==> config.mk <==
export PLATFORM = ihp-sg13g2
export DESIGN_NAME = enc_quad_gen_flat
export DESIGN_NICKNAME = d
export VERILOG_FILES = /design/src/rtl/enc_quad_gen_if.sv /design/src/rtl/enc_quad_gen.sv /design/src/flat_wrapper.sv
export SDC_FILE = /design/constraint.sdc
export NUM_CORES = 1
export LEC_CHECK = 0
export BUFFER_PORTS_ARGS = -buffer_cell sg13g2_buf_2
export CORE_MARGIN = 22
export CORE_UTILIZATION = 53
export DETAILED_ROUTE_END_ITERATION = 8
export PLACE_DENSITY = 0.81
export SKIP_CTS_REPAIR_TIMING = 1
export SLEW_MARGIN = 20
export SYNTH_ARGS = -nofsm -noshare
export SYNTH_HDL_FRONTEND = slang
export SYNTH_SLANG_ARGS = --single-unit
==> constraint.sdc <==
create_clock -name clk -period 2.24 [get_ports clk]
set_input_delay 0.448 -clock clk [delete_from_list [all_inputs] [get_ports clk]]
set_output_delay 0.448 -clock clk [all_outputs]
set_load 0.02 [all_outputs]
==> src/rtl/enc_quad_gen_if.sv <==
// enc_quad_gen_if
//   Command channel of the quadrature generator. A command moves on a clock
//   edge where cmd_valid and cmd_ready are both high.
//
//   cmd_valid   master -> slave  command offered
//   cmd_ready   slave -> master  generator can take a command
//   cmd_period  master -> slave  quarter-cycle period in clk ticks
//   cmd_dir     master -> slave  1 = A leads B (count up), 0 = B leads A
//   cmd_edges   master -> slave  quarter-cycle edges to emit, 0 = continuous
interface enc_quad_gen_if #(
  parameter int WIDTH     = 26,
  parameter int CNT_WIDTH = 16
) ();
  logic                 cmd_valid;
  logic                 cmd_ready;
  logic [WIDTH-1:0]     cmd_period;
  logic                 cmd_dir;
  logic [CNT_WIDTH-1:0] cmd_edges;

  modport master (
    output cmd_valid,
    output cmd_period,
    output cmd_dir,
    output cmd_edges,
    input  cmd_ready
  );

  modport slave (
    input  cmd_valid,
    input  cmd_period,
    input  cmd_dir,
    input  cmd_edges,
    output cmd_ready
  );
endinterface

==> src/rtl/enc_quad_gen.sv <==
// enc_quad_gen
//   Quadrature encoder signal generator. Emits A/B waveforms with a
//   programmed quarter-cycle period, direction and edge count, and keeps a
//   signed position count of the edges it has produced. One command can be
//   buffered while another runs, so back-to-back moves join seamlessly.
//
//   clk    in   system clock
//   reset  in   asynchronous, active-low
//   cmd    if   command channel (slave modport)
//   stop   in   synchronous abort; clears the buffered command
//   a, b   out  encoder channels
//   dir    out  direction of the active command
//   busy   out  high while running
//   done   out  one-cycle pulse when a finite move finishes with nothing queued
//   pos    out  signed position, +1 per edge up, -1 per edge down, wraps
module enc_quad_gen #(
  parameter int WIDTH     = 26,
  parameter int CNT_WIDTH = 16
) (
  input  logic                clk,
  input  logic                reset,
  enc_quad_gen_if.slave       cmd,
  input  logic                stop,
  output logic                a,
  output logic                b,
  output logic                dir,
  output logic                busy,
  output logic                done,
  output logic [31:0]         pos
);

  typedef enum logic {IDLE, RUN} state_t;

  state_t               state_q, state_d;
  logic [WIDTH-1:0]     period_q, period_d;
  logic                 dir_q, dir_d;
  logic [CNT_WIDTH-1:0] remaining_q, remaining_d;
  logic [WIDTH-1:0]     timer_q, timer_d;
  logic [1:0]           phase_q, phase_d;
  logic [31:0]          pos_q, pos_d;
  logic                 done_q, done_d;
  logic                 pend_valid_q, pend_valid_d;
  logic [WIDTH-1:0]     pend_period_q, pend_period_d;
  logic                 pend_dir_q, pend_dir_d;
  logic [CNT_WIDTH-1:0] pend_edges_q, pend_edges_d;

  logic                 accept;
  logic [WIDTH-1:0]     new_period;
  logic                 src_valid;
  logic [WIDTH-1:0]     src_period;
  logic                 src_dir;
  logic [CNT_WIDTH-1:0] src_edges;
  logic                 expire;
  logic                 finite;
  logic                 last_edge;

  assign cmd.cmd_ready = !pend_valid_q && !stop;
  assign accept        = cmd.cmd_valid && cmd.cmd_ready;

  // Periods below 2 would need an edge every cycle or none at all.
  assign new_period = (cmd.cmd_period < WIDTH'(2)) ? WIDTH'(2) : cmd.cmd_period;

  // Next command to run at an edge: the buffered one, or one arriving on
  // this very edge (the slot is then empty, so it still joins seamlessly).
  assign src_valid  = pend_valid_q || accept;
  assign src_period = pend_valid_q ? pend_period_q : new_period;
  assign src_dir    = pend_valid_q ? pend_dir_q    : cmd.cmd_dir;
  assign src_edges  = pend_valid_q ? pend_edges_q  : cmd.cmd_edges;

  assign expire    = (timer_q == WIDTH'(1));
  assign finite    = (remaining_q != '0);
  assign last_edge = (remaining_q == CNT_WIDTH'(1));

  always_comb begin
    state_d       = state_q;
    period_d      = period_q;
    dir_d         = dir_q;
    remaining_d   = remaining_q;
    timer_d       = timer_q;
    phase_d       = phase_q;
    pos_d         = pos_q;
    done_d        = 1'b0;
    pend_valid_d  = pend_valid_q;
    pend_period_d = pend_period_q;
    pend_dir_d    = pend_dir_q;
    pend_edges_d  = pend_edges_q;

    unique case (state_q)
      IDLE: begin
        // From idle the command bypasses the buffer and starts at once.
        if (accept) begin
          state_d     = RUN;
          period_d    = new_period;
          dir_d       = cmd.cmd_dir;
          remaining_d = cmd.cmd_edges;
          timer_d     = new_period;
        end
      end
      RUN: begin
        if (stop) begin
          // Abort takes priority over any edge due this cycle.
          state_d      = IDLE;
          pend_valid_d = 1'b0;
        end else begin
          if (accept) begin
            pend_valid_d  = 1'b1;
            pend_period_d = new_period;
            pend_dir_d    = cmd.cmd_dir;
            pend_edges_d  = cmd.cmd_edges;
          end
          if (!expire) begin
            timer_d = timer_q - WIDTH'(1);
          end else begin
            // Edge emitted in the current direction; phase continues across
            // a swap so a reversal neither skips nor repeats a state.
            phase_d = dir_q ? phase_q + 2'd1 : phase_q - 2'd1;
            pos_d   = dir_q ? pos_q + 32'd1  : pos_q - 32'd1;
            if (src_valid && (!finite || last_edge)) begin
              period_d     = src_period;
              dir_d        = src_dir;
              remaining_d  = src_edges;
              timer_d      = src_period;
              pend_valid_d = 1'b0;
            end else if (finite && last_edge) begin
              state_d = IDLE;
              done_d  = 1'b1;
            end else begin
              timer_d = period_q;
              if (finite) begin
                remaining_d = remaining_q - CNT_WIDTH'(1);
              end
            end
          end
        end
      end
      default: state_d = IDLE;
    endcase
  end

  always_ff @(posedge clk or negedge reset) begin
    if (!reset) begin
      state_q       <= IDLE;
      period_q      <= '0;
      dir_q         <= 1'b0;
      remaining_q   <= '0;
      timer_q       <= '0;
      phase_q       <= 2'd0;
      pos_q         <= 32'd0;
      done_q        <= 1'b0;
      pend_valid_q  <= 1'b0;
      pend_period_q <= '0;
      pend_dir_q    <= 1'b0;
      pend_edges_q  <= '0;
    end else begin
      state_q       <= state_d;
      period_q      <= period_d;
      dir_q         <= dir_d;
      remaining_q   <= remaining_d;
      timer_q       <= timer_d;
      phase_q       <= phase_d;
      pos_q         <= pos_d;
      done_q        <= done_d;
      pend_valid_q  <= pend_valid_d;
      pend_period_q <= pend_period_d;
      pend_dir_q    <= pend_dir_d;
      pend_edges_q  <= pend_edges_d;
    end
  end

  // Phase map 0->00, 1->10, 2->11, 3->01 (a,b) is a Gray sequence.
  assign a    = phase_q[1] ^ phase_q[0];
  assign b    = phase_q[1];
  assign dir  = dir_q;
  assign busy = (state_q == RUN);
  assign done = done_q;
  assign pos  = pos_q;

endmodule

==> src/flat_wrapper.sv <==
// flat-port wrapper written by rule: the top's interface ports become plain ports
module enc_quad_gen_flat 
#(
  parameter int WIDTH     = 26,
  parameter int CNT_WIDTH = 16
)
  (clk, reset, stop, a, b, dir, busy, done, pos, cmd_cmd_valid, cmd_cmd_period, cmd_cmd_dir, cmd_cmd_edges, cmd_cmd_ready);
  enc_quad_gen_if #(.WIDTH(WIDTH), .CNT_WIDTH(CNT_WIDTH)) cmd_i ();
  input  logic clk;
  input  logic reset;
  input  logic stop;
  output logic a;
  output logic b;
  output logic dir;
  output logic busy;
  output logic done;
  output logic [31:0] pos;
  input wire logic [$bits(cmd_i.cmd_valid)-1:0] cmd_cmd_valid;
  input wire logic [$bits(cmd_i.cmd_period)-1:0] cmd_cmd_period;
  input wire logic [$bits(cmd_i.cmd_dir)-1:0] cmd_cmd_dir;
  input wire logic [$bits(cmd_i.cmd_edges)-1:0] cmd_cmd_edges;
  output wire logic [$bits(cmd_i.cmd_ready)-1:0] cmd_cmd_ready;
  assign cmd_i.cmd_valid = cmd_cmd_valid;
  assign cmd_i.cmd_period = cmd_cmd_period;
  assign cmd_i.cmd_dir = cmd_cmd_dir;
  assign cmd_i.cmd_edges = cmd_cmd_edges;
  assign cmd_cmd_ready = cmd_i.cmd_ready;
  enc_quad_gen #(.WIDTH(WIDTH), .CNT_WIDTH(CNT_WIDTH)) u_core (.clk(clk), .reset(reset), .cmd(cmd_i), .stop(stop), .a(a), .b(b), .dir(dir), .busy(busy), .done(done), .pos(pos));
endmodule
; Yosys cells after proc, flatten, opt, wreduce, memory -nomap -nowiden
; Index checks and enable logic that the tools add are counted.
[classes]
n_bitwise = 3
div = 0
mux = 43
add_sub_neg = 6
shift = 0
multipliers = 0
eq_ne = 9
reduce_logical = 15
n_lt_le_gt_ge = 1
[ops]
columns = op, n
row1 = 26-bit two-way mux, 10
row2 = 16-bit two-way mux, 7
row3 = 26-bit one-hot mux with 2 select lines, 2
row4 = 32-bit by 1-bit adder with 32-bit output (second input constant), 1
row5 = 32-bit two-way mux, 1
row6 = 16-bit one-hot mux with 2 select lines, 1
row7 = 32-bit by 1-bit subtractor with 32-bit output (second input constant), 1
row8 = 26-bit by 1-bit == test with 1-bit output (second input constant), 1
row9 = 26-bit by 2-bit less-than comparator with 1-bit output (second input constant), 1
row10 = 26-bit by 1-bit subtractor with 26-bit output (second input constant), 1
row11 = 1-bit two-way mux, 19
row12 = 16-bit by 1-bit == test with 1-bit output (second input constant), 1
row13 = 16-bit nonzero test, 1
row14 = 16-bit by 1-bit subtractor with 16-bit output (second input constant), 1
row15 = 3-bit AND reduction, 3
row16 = 2-bit != test (second input constant), 3
row17 = 3-bit != test (second input constant), 2
row18 = 5-bit AND reduction, 1
row19 = 1-bit logical AND, 4
row20 = 4-bit != test (second input constant), 1
row21 = 1-bit one-hot mux with 2 select lines, 2
row22 = 4-bit AND reduction, 1
row23 = 1-bit logical NOT, 3
row24 = 2-bit by 1-bit adder with 2-bit output (second input constant), 1
row25 = 6 further kinds, 8
[totals]
latchBits = 0
register_bits = 149
mem_count = 0
ramBits = 0
output_inout_bits = 38
rom_bits = 0
word_cells = 89
inputBits = 47

; Logic depth before layout (Yosys ltp)
; Gate-level depths: netlist of the first run.
[logic_depth]
word_depth = 9
ltp_mapped = 12

; Least setup slack after synthesis of the first run
; No wires, ideal clock.
[synth_path]
path_type = reg-to-reg
startpoint = register u_core.remaining_q[7]
endpoint = register u_core.timer_q[3]
synth_period_minus_slack_ns = 1.608
setup_time_ns = 0.122
required_time_ns = 2.118
n_path_buf = 3
path_stages_with_launch = 11
t_arrival_ns = 1.486
slack_ns = 0.632
path_cell_list = dfrbpq_1 or4_1 buf_1 or4_1 buf_2 nor3_2 buf_8 mux2_1 a21oi_1 and4_1 nor4_2
[synth_between]
elab_chain_cells = 8
elab_cells_between_ends = 12
cone_classes = 2 x eq/ne / 4 x mux / 6 x reduce/logical
[synth_rtl]
columns = item, line
row1 = start: declaration, enc_quad_gen.sv:37  ; logic [CNT_WIDTH-1:0] remaining_q, remaining_d;
row2 = start signal: assignment, enc_quad_gen.sv:158  ; remaining_q <= remaining_d;
row3 = 16-bit nonzero test, enc_quad_gen.sv:71  ; assign finite = (remaining_q != '0);
row4 = 1-bit logical NOT, enc_quad_gen.sv:118  ; if (src_valid && (!finite || last_edge)) begin
row5 = 1-bit logical OR, enc_quad_gen.sv:118
row6 = 1-bit logical AND, enc_quad_gen.sv:118
row7 = 26-bit two-way mux, enc_quad_gen.sv:118
row8 = 26-bit two-way mux, enc_quad_gen.sv:111  ; if (!expire) begin
row9 = 26-bit two-way mux, enc_quad_gen.sv:100  ; if (stop) begin
row10 = 26-bit one-hot mux with 2 select lines, enc_quad_gen.sv:88  ; unique case (state_q)
row11 = end signal: assignment, enc_quad_gen.sv:159  ; timer_q <= timer_d;
row12 = end: declaration, enc_quad_gen.sv:38  ; logic [WIDTH-1:0] timer_q, timer_d;
; Parallel ways exist; a longest one is shown, timed or not. The select of a mux whose other input is x is not followed.
; A chain may end at the register's enable or synchronous reset.

; Worst setup path in the final report of the first run
[layout_path]
startpoint = register u_core.remaining_q[7]
endpoint = register u_core.timer_q[25]
; The elaborated chain is that of the path after synthesis.

==> impl_metrics.env, run 1 <==
export IMPL_status="complete, but fails checks"
export IMPL_violations="fanout limit"
export IMPL_fp_dieH_um=223.4
export IMPL_core_rowCount=47
export IMPL_grt_remaining_overflow=0
export IMPL_peakVddDrop_mv=6.104
export IMPL_dieArea_um2=49890
export IMPL_initial_core_util=0.5360
export IMPL_startpoint_type="flip-flop"
export IMPL_fanout_violations=1
export IMPL_clkTransAtPathRegs_ns=0.03
export IMPL_cts_max_path_buffers=3
export IMPL_clkSinkCount=149
export IMPL_netlist_instances=1123
export IMPL_worstHoldPathType="input pin to flip-flop"
export IMPL_numCtsBuffers=49
export IMPL_critPathKind="flip-flop to flip-flop"
export IMPL_grt_setup_unrepaired="no"
export IMPL_synth_xor_area_frac=0.03747
export IMPL_grt_max_degree=17
export IMPL_synth_nets=1170
export IMPL_crit_chain="or4_1 -> or4_1 -> nor4_1 -> a21o_1 -> inv_8 -> buf_1 -> buf_1 -> nand4_1 -> o21ai_1 -> a21oi_1"
export IMPL_slew_limit_headroom=0.8167
export IMPL_drive_gt1_frac=0.1215
export IMPL_power_leakage_nw=903.7
export IMPL_grt_usage=0.09875
export IMPL_antenna_found_initial=0
export IMPL_avgSynthCellArea_um2=15.18
export IMPL_ctsHtreeMaxLevel=5
export IMPL_ant_nets=0
export IMPL_pre_cts_ws_ns=0.3085
export IMPL_drt_total_wl_mm=37.44
export IMPL_area_delta_synth_final_pct=13.64
export IMPL_dp_hpwl_mm=28.35
export IMPL_viasPerCell=6.970
export IMPL_postLayoutCoreUtil=0.6091
export IMPL_synth_seq_area_share=0.4282
export IMPL_fin_ws_ns=0.2957
export IMPL_core_um2=31810
export IMPL_path_max_fanout=8
export IMPL_cts_tree="built"
export IMPL_hold_slack_ns=0.2719
export IMPL_synth_area_um2=17050
export IMPL_hold_violations=0
export IMPL_die_x_um=223.4
export IMPL_grt_pass1_vias=8861
export IMPL_cts_root_buf="buf_8"
export IMPL_ys_ff_latch=149
export IMPL_muxShareOfSynthArea=0.07344
export IMPL_routed_via_count=8950
export IMPL_powerDensity_nw_per_um2=533.1
export IMPL_antenna_cells=0
export IMPL_max_freq_ghz=0.5143
export IMPL_ios=85
export IMPL_finalSetupTns_ns=0
export IMPL_post_synth_and_or_nand_nor_area_fraction=0.2333
export IMPL_drt_initial_drc_count=610
export IMPL_arrival_ns=2.19
export IMPL_synth_comb_area_leader="simple AND/OR/NAND/NOR gates"
export IMPL_maxSlewViolCount=0
export IMPL_fin_crit_ns=1.944
export IMPL_wl_per_cell_um=29.16
export IMPL_setup_viol_count_final=0
export IMPL_synth_warnings=1
export IMPL_route_detailed_drc=0
export IMPL_required_ns=2.49
export IMPL_gp_congestion=0.5335
export IMPL_slowest_delay_ns=0.31
export IMPL_finalCritPeriodShare=0.8680
export IMPL_crit_path_end_kind="flip-flop"
export IMPL_clk_latency_ns=0.37
export IMPL_crit_slowest_cell="a21o_1"
export IMPL_synth_compound_area_frac=0.1574
export IMPL_worst_path_buf_inv=3
export IMPL_io_buffers=84
export IMPL_grt_pass1_wl_mm=58.95
export IMPL_layout_common_cells="dfrbpq_1 (149), a21oi_1 (125), nor2_1 (111), buf_1 (111), o21ai_1 (94)"
export IMPL_nWellTaps=0
export IMPL_final_nets=1322
export IMPL_firstDrtPassIters=5
export IMPL_finClkSkew_ns=0.004189
export IMPL_max_cap_viol_count=0
export IMPL_yosysUniqueCellTypes=35
export IMPL_crit_family="simple AND/OR/NAND/NOR gates"
export IMPL_worst_pin_slew_ns=0.4596
export IMPL_layout_commonest_cell="dfrbpq_1"
[tightest hold or removal path, cell delays in order]
cell,delay (ns)
buf_2,0.06
inv_1,0.04
o21ai_1,0.06
[cell usage after synthesis (all sizes together)]
cell type / number / area share
a21o: 12 / 0.0089
a21oi: 126 / 0.067
a221oi: 14 / 0.012
a22oi: 30 / 0.019
and2: 47 / 0.025
and3: 11 / 0.0082
and4: 8 / 0.0068
buf: 105 / 0.056
dfrbpq: 149 / 0.43
inv: 43 / 0.014
mux2: 69 / 0.073
nand2: 70 / 0.030
nand2b: 15 / 0.0080
nand3: 36 / 0.019
nand3b: 6 / 0.0045
nand4: 19 / 0.012
nor2: 112 / 0.048
nor2b: 10 / 0.0053
nor3: 43 / 0.024
nor4: 30 / 0.023
o21ai: 94 / 0.050
or2: 18 / 0.0096
or3: 2 / 0.0015
or4: 10 / 0.0085
xnor2: 25 / 0.021
xor2: 19 / 0.016
[path summary, 6_finish.rpt]
path                                              from                        to  slack (ns)  depth (start not counted)
worst max register to register   u_core.remaining_q[7]        u_core.timer_q[25]        0.30                         10
worst min register to register  u_core.pend_edges_q[4]    u_core.pend_edges_q[4]        0.28                          2
worst max-delay path             u_core.remaining_q[7]        u_core.timer_q[25]        0.30                         10
min in group asynchronous                        reset        u_core.timer_q[25]        0.49                          2
worst min-delay path                  cmd_cmd_edges[4]    u_core.pend_edges_q[4]        0.27                          3
max in group asynchronous                        reset  u_core.pend_period_q[23]        1.21                          4
[flip-flops by register name (all words and copies together) (netlist names)]
name,cells
u_core.pend_period_q,26
u_core.period_q,26
u_core.timer_q,26
u_core.dir,1
u_core.pend_edges_q,16
u_core.done,1
u_core.pos,32
u_core.pend_valid_q,1
u_core.remaining_q,16
u_core.busy,1
u_core.phase_q,2
u_core.pend_dir_q,1
[kinds of logic after synthesis]
logic type | count (synthesis)
muxes | 69
DFF | 149
and+or+nand+nor | 437
xor gates and xnor gates | 44
buffers and inverters | 148
AOI/OAI and AO/OA | 276
[per-stage QoR]
| step | total power (W) | cells | instance area, um2 |
|---|---|---|---|
| after floorplan | 0.006672 | 1123 | 17050 |
| after global placement | 0.007114 | 1224 | 17810 |
| after detailed placement | 0.007202 | 1224 | 17810 |
| after CTS | 0.01030 | 1284 | 19370 |
| after global routing | 0.01076 | 1284 | 19370 |
| final | 0.01033 | 1284 | 19370 |
[cell type report]
type / instances / area, um2
clock inverters: 11 / 59.88
inverters: 43 / 246.8
clock buffers: 49 / 1504
flip-flops and latches: 149 / 7299
fillers: 1642 / 12430
multi-input cells: 826 / 8551
repair buffers: 206 / 1713
[routing by layer]
layer / up-vias / track usage / routed length (um)
Metal3: 433 / 0.1584 / 17010
Metal4: 8 / 0.005684 / 2498
Metal5: - / 0 / 21
Metal2: 4147 / 0.2405 / 17910
Metal1: 4362 / - / -
[report_power, final]
part           switching, W  total [W]  internal, W
registers          0.000545    0.00539      0.00484
clock network      0.000945    0.00308      0.00213
logic              0.000996    0.00187     0.000869
total               0.00249     0.0103      0.00784
Note: power is estimated with default switching activity, not from simulation.
==> run 2, diff against run 1 <==
ABC_AREA = 1   (was default)
==> run 2 against run 1 <==
  * The flow still finishes with violations (fanout limit)
  * Combinational power grew 40%
  * Register-to-register slack got worse by 0.11 ns
  * Cell count rose by 14%
  * Largest power group unchanged
  * Largest cell class unchanged
  * First-iteration DRC count decreased by 7.2%
==> impl_metrics.env, run 2 <==
export IMPL_peakVddDrop_mv=10.31
export IMPL_area_delta_synth_final_pct=15.88
export IMPL_crit_path_end_kind="flip-flop"
export IMPL_route_detailed_drc=0
export IMPL_fin_crit_ns=2.058
export IMPL_power_leakage_nw=880.8
export IMPL_grt_pass1_wl_mm=56.50
export IMPL_synth_area_leaders="dfrbpq_1 (42%), nand2_1 (8.4%), o21ai_1 (8.2%), a21oi_1 (6.6%), xnor2_1 (5.7%)"
export IMPL_rr_worst_depth=19
export IMPL_grt_pass1_vias=9021
export IMPL_startpoint_type="flip-flop"
export IMPL_firstDrtPassIters=5
export IMPL_maxSlewViolCount=0
export IMPL_netlist_instances=1260
export IMPL_ios=85
export IMPL_pwr_share_clk=0.282
export IMPL_slowest_delay_ns=0.27
export IMPL_ys_flop_type="dfrbpq_1"
export IMPL_ys_ff_latch=149
export IMPL_wl_per_cell_um=23.83
export IMPL_p_sw_w=0.002899
export IMPL_swShare=0.2660
export IMPL_status="complete, but fails checks"
export IMPL_synth_top_area_frac=0.4246
export IMPL_worst_pin_slew_ns=0.4635
export IMPL_crit_chain="buf_2 -> buf_2 -> buf_1 -> xnor2_1 -> inv_1 -> nor2_1 -> nand2_1 -> a21oi_1 -> nor2b_1 -> nand2_1 -> nand2_1 -> nand2_2 -> nand2_1 -> nand2_1 -> nand2_2 -> nand2_1 -> nand2_1 -> nand3_1 -> nand2_1"
export IMPL_gp_congestion=0.5301
export IMPL_fanout_violations=1
export IMPL_slew_limit_headroom=0.8151
export IMPL_path_max_fanout=8
export IMPL_powerDensity_nw_per_um2=547.0
export IMPL_layout_commonest_cell="nand2_1"
export IMPL_synth_xor_area_frac=0.06417
export IMPL_finClkSkew_ns=0.005562
export IMPL_critPathKind="flip-flop to flip-flop"
export IMPL_ant_nets=0
export IMPL_violations="fanout limit"
export IMPL_clk_latency_ns=0.37
export IMPL_synth_warnings=1
export IMPL_antenna_cells=0
export IMPL_drt_initial_drc_count=566
export IMPL_routed_via_count=9169
export IMPL_numCtsBuffers=49
export IMPL_path_depth=19
export IMPL_postPlaceCellArea_um2=18330
export IMPL_antenna_found_initial=0
export IMPL_finalSetupTns_ns=0
export IMPL_yosysUniqueCellTypes=32
export IMPL_core_rowCount=47
export IMPL_synth_nets=1307
export IMPL_max_freq_ghz=0.4860
export IMPL_final_nets=1507
export IMPL_initial_core_util=0.5376
export IMPL_synth_compound_area_frac=0.1868
export IMPL_worst_path_buf_inv=4
export IMPL_grt_remaining_overflow=0
export IMPL_clkTransAtPathRegs_ns=0.03
export IMPL_yosys_top_cells_count="nand2_1 (198), o21ai_1 (156), dfrbpq_1 (149)"
export IMPL_worstHoldPathType="input pin to flip-flop"
export IMPL_layout_common_cells="nand2_1 (197), o21ai_1 (156), dfrbpq_1 (149), inv_1 (142), a21oi_1 (126)"
export IMPL_setup_viol_count_final=0
export IMPL_drive_gt1_frac=0.1355
export IMPL_p_int_w=0.007998
export IMPL_muxShareOfSynthArea=0.01689
export IMPL_cts_max_path_buffers=3
export IMPL_grt_setup_unrepaired="no"
export IMPL_finalNonFillerCells=1469
export IMPL_io_buffers=84
export IMPL_required_ns=2.49
export IMPL_core_um2=31980
export IMPL_drt_total_wl_mm=35.01
export IMPL_post_synth_and_or_nand_nor_area_fraction=0.2243
export IMPL_design_area_um2=19920
export IMPL_finalCritPeriodShare=0.9186
export IMPL_synth_top_area_cell="dfrbpq_1"
export IMPL_fp_dieH_um=224.1
export IMPL_hold_path_cell_count=3
export IMPL_dieArea_um2=50230
export IMPL_clkSinkCount=149
export IMPL_ctsHtreeMaxLevel=5
export IMPL_viasPerCell=6.242
export IMPL_die_x_um=224.1
export IMPL_placed_cells=1409
export IMPL_hold_violations=0
export IMPL_avgSynthCellArea_um2=13.65
export IMPL_seq_power_share=0.478
export IMPL_arrival_ns=2.31
export IMPL_crit_slowest_cell="dfrbpq_1"
export IMPL_postLayoutCoreUtil=0.6230
export IMPL_finalPower_w=0.01090
export IMPL_yosysMostFrequentCell="nand2_1"
export IMPL_grt_max_degree=17
export IMPL_max_cap_viol_count=0
export IMPL_grt_usage=0.09280
export IMPL_critPathMostFrequentCell="nand2_1"
export IMPL_dp_hpwl_mm=27.18
export IMPL_cts_tree="built"
export IMPL_largest_reg_flops=32
export IMPL_synth_seq_area_share=0.4246
export IMPL_cts_root_buf="buf_8"
export IMPL_comb_power_share=0.239
export IMPL_crit_family="simple AND/OR/NAND/NOR gates"
export IMPL_synth_area_um2=17190
export IMPL_nWellTaps=0
export IMPL_synth_comb_area_leader="simple AND/OR/NAND/NOR gates"
-- run 2: cell families after synthesis --
family	Yosys count
buffers and inverters	211
DFF	149
xor gates and xnor gates	76
muxes	16
AOI/OAI and AO/OA	335
and+or+nand+nor	473
-- run 2: final timing paths --
check                                  start                 endpoint  slack, ns
hold / removal              cmd_cmd_edges[9]   u_core.pend_edges_q[9]       0.25
max in group asynchronous              reset  u_core.pend_period_q[7]       1.26
setup reg to reg                  u_core.dir           u_core.pos[30]       0.18
min in group asynchronous              reset        u_core.timer_q[1]       0.55
hold reg to reg            u_core.phase_q[0]        u_core.phase_q[0]       0.30
setup / recovery                  u_core.dir           u_core.pos[30]       0.18
-- run 2: metal layers --
layer   GRT usage  routed length, um
Metal5          0                 12
Metal4   0.004710               1897
Metal3     0.1457              15470
Metal2     0.2308              17630
-- run 2: power by group through the flow --
stage / sequential, W / clock, W / combinational (W)
2_1_floorplan: 0.00510 / 0 / 0.00202
3_3_place_gp: 0.00521 / 0 / 0.00247
3_5_place_dp: 0.00523 / 0 / 0.00255
4_1_cts: 0.00521 / 0.00309 / 0.00258
5_1_grt: 0.00529 / 0.00322 / 0.00292
6_report: 0.00521 / 0.00308 / 0.00261
-- run 2: layout make-up --
| class | instances | area [um2] |
|---|---|---|
| Clock buffer | 49 | 1504 |
| Clock inverter | 11 | 59.88 |
| Fill cell | 1665 | 12050 |
| Inverter | 138 | 771.1 |
| Multi-Input combinational cell | 900 | 8466 |
| Sequential cell | 149 | 7299 |
| Timing Repair Buffer | 222 | 1823 |
-- run 2: worst reg2reg max path: cells and delay by family (launching register included) --
kind,cells,stage delay [ns]
compound gates,1,0.08
buf+inv,4,0.67
simple gates,13,0.78
flops,1,0.27
xor+xnor,1,0.15
-- run 2: through the flow --
step | hold WS [ns] | worst slack (ns)
2_1_floorplan | 0.2705 | 0.4509
3_3_place_gp | 0.2842 | 0.2222
3_5_place_dp | 0.2886 | 0.07336
4_1_cts | 0.2328 | 0.06704
5_1_grt | 0.2296 | 0.0004636
6_report | 0.2510 | 0.1822
==> run 3, diff against run 2 <==
ABC_AREA = default   (was 1)
GPL_TIMING_DRIVEN = 0   (was default)
==> run 3 against run 2 <==
  * The run still ends with fanout limit unresolved
  * Register-to-register slack got worse by 0.096 ns
  * Sequential share of layout area fell by 0.23 points
  * Clock-buffer cell count unchanged
  * Die area shrank 0.68%
  * Total power is 2.8% lower
  * Sequential power rose by 2%
  * Maximum frequency down 4.4%
  * Critical endpoint is now u_core.period_q[1]
==> impl_metrics.env, run 3 (synthesized netlist as in run 1, its figures left out) <==
export IMPL_status="complete, but fails checks"
export IMPL_violations="fanout limit"
export IMPL_finalNonFillerCells=1355
export IMPL_drt_initial_drc_count=809
export IMPL_nWellTaps=0
export IMPL_seq_power_share=0.499
export IMPL_initial_core_util=0.5360
export IMPL_core_rowCount=47
export IMPL_hold_violations=0
export IMPL_fp_dieH_um=223.4
export IMPL_viasPerCell=7.188
export IMPL_grt_pass1_wl_mm=67.36
export IMPL_cts_tree="built"
export IMPL_finalCritPeriodShare=0.9613
export IMPL_grt_max_degree=17
export IMPL_largest_reg_flops=32
export IMPL_slew_limit_headroom=0.8346
export IMPL_drive_gt1_frac=0.1461
export IMPL_clkTransAtPathRegs_ns=0.03
export IMPL_path_max_fanout=8
export IMPL_crit_path_end_kind="flip-flop"
export IMPL_multi_input_area_um2=8551
export IMPL_grt_setup_unrepaired="no"
export IMPL_dp_hpwl_mm=34.28
export IMPL_antenna_found_initial=0
export IMPL_layout_commonest_cell="dfrbpq_1"
export IMPL_worstHoldPathType="input pin to flip-flop"
export IMPL_crit_slowest_cell="buf_1"
export IMPL_gp_congestion=0.5230
export IMPL_p_int_w=0.007940
export IMPL_grt_usage=0.1174
export IMPL_comb_power_share=0.208
export IMPL_antenna_cells=0
export IMPL_drt_total_wl_mm=44.63
export IMPL_io_buffers=84
export IMPL_numCtsBuffers=49
export IMPL_startpoint_type="flip-flop"
export IMPL_route_detailed_drc=0
export IMPL_powerDensity_nw_per_um2=528.6
export IMPL_ios=85
export IMPL_finClkSkew_ns=0.01445
export IMPL_area_delta_synth_final_pct=17.59
export IMPL_peakVddDrop_mv=5.082
export IMPL_grt_pass1_vias=9248
export IMPL_swShare=0.2506
export IMPL_critPathKind="flip-flop to flip-flop"
export IMPL_grt_remaining_overflow=0
export IMPL_power_leakage_nw=871.9
export IMPL_crit_chain="buf_1 -> inv_1 -> buf_1 -> buf_1 -> nor2_1 -> buf_1 -> buf_1 -> buf_1 -> buf_1 -> o21ai_1 -> mux2_1"
export IMPL_n_fill_cell=1610
export IMPL_die_x_um=223.4
export IMPL_worst_pin_slew_ns=0.4147
export IMPL_cts_max_path_buffers=3
export IMPL_fin_crit_ns=2.153
export IMPL_final_nets=1393
export IMPL_p_sw_w=0.002656
export IMPL_seqCellArea_um2=7299
export IMPL_pre_cts_ws_ns=-0.2058
export IMPL_firstDrtPassIters=6
export IMPL_setup_viol_count_final=0
export IMPL_wl_per_cell_um=32.94
export IMPL_maxSlewViolCount=0
export IMPL_layout_common_cells="dfrbpq_1 (149), buf_1 (140), a21oi_1 (125), buf_2 (122), nor2_1 (111)"
export IMPL_critPathMostFrequentCell="buf_1"
export IMPL_clkSinkCount=149
export IMPL_required_ns=2.50
export IMPL_clk_latency_ns=0.38
export IMPL_max_cap_viol_count=0
export IMPL_cts_root_buf="buf_8"
export IMPL_fanout_violations=1
export IMPL_ant_nets=0
export IMPL_slowest_delay_ns=0.25
export IMPL_routed_via_count=9740
export IMPL_max_freq_ghz=0.4644
export IMPL_placed_cells=1291
export IMPL_pwr_share_clk=0.293
export IMPL_fin_ws_ns=0.08663
export IMPL_dieArea_um2=49890
export IMPL_core_um2=31810
export IMPL_arrival_ns=2.41
export IMPL_ctsHtreeMaxLevel=5
-- run 3: cell types whose count changed in the layout (fill, tap and decap cells not counted), moves of 11 or more --
cell,previous run,this run
xnor2_1,68,25
nor2b_1,30,10
and3_1,0,11
mux2_1,16,69
nand2_2,24,1
inv_1,142,53
and2_1,4,47
o21ai_1,156,94
nor3_1,17,41
xor2_1,8,19
buf_1,119,140
buf_2,100,122
nand2_1,197,69
or2_1,0,18
-- run 3: worst max-delay path: cells and delay by family, from the launching register on --
| family | cells | cell delay, ns |
|---|---|---|
| AND/OR/NAND/NOR | 1 | 0.11 |
| flip-flops | 1 | 0.17 |
| multiplexers | 1 | 0.14 |
| AO/OA/AOI/OAI | 1 | 0.13 |
| buffers and inverters | 8 | 1.48 |
-- run 3: path summary, 6_finish.rpt --
path	endpoint	cells after the start	slack [ns]	startpoint
min in group asynchronous	u_core.timer_q[5]	3	0.67	reset
worst max register to register	u_core.period_q[1]	11	0.09	u_core.pend_valid_q
max in group asynchronous	u_core.pos[3]	5	0.91	reset
worst min register to register	u_core.pos[31]	1	0.29	u_core.pos[31]
worst max-delay path	u_core.period_q[1]	11	0.09	u_core.pend_valid_q
worst min-delay path	u_core.pend_edges_q[14]	2	0.28	cmd_cmd_edges[14]
-- run 3: power by group through the flow --
stage                     combinational, W  clock, W  sequential [W]
after detailed placement           0.00212         0         0.00529
final                              0.00220   0.00311         0.00529
after global routing               0.00240   0.00324         0.00536
after global placement             0.00193         0         0.00528
after CTS                          0.00214   0.00311         0.00527
after floorplan                    0.00151         0         0.00516
-- run 3: per-layer routing --
layer   wire length, um  vias to the layer above  GRT usage
Metal5              112                        -          0
Metal4             4207                       14    0.01058
Metal3            20060                      601     0.1836
Metal2            20260                     4629     0.2880
Metal1                -                     4496          -
-- run 3: cell type report --
cell class,instances,share of cell area
sequential,149,0.3641
clock inverter,11,0.002987
timing repair buffer,172,0.07159
inverter,43,0.01231
clock buffer,49,0.07503
multi-input combinational,826,0.4266
buffer,105,0.04743
-- run 3: stage by stage --
| step | hold WS [ns] | util | cell area [um2] | TNS, ns | total power (W) |
|---|---|---|---|---|---|
| 2_1_floorplan | 0.2604 | - | 17050 | 0 | 0.006672 |
| 3_3_place_gp | 0.2709 | 0.5599 | 17810 | -43.51 | 0.007203 |
| 5_1_grt | 0.2381 | 0.6303 | 20050 | 0 | 0.01100 |
| 4_1_cts | 0.2590 | 0.6283 | 19980 | -1.805 | 0.01052 |
| 6_report | 0.2845 | 0.6303 | 20050 | 0 | 0.01060 |
| 3_5_place_dp | 0.2809 | 0.5791 | 18420 | -2.625 | 0.007406 |
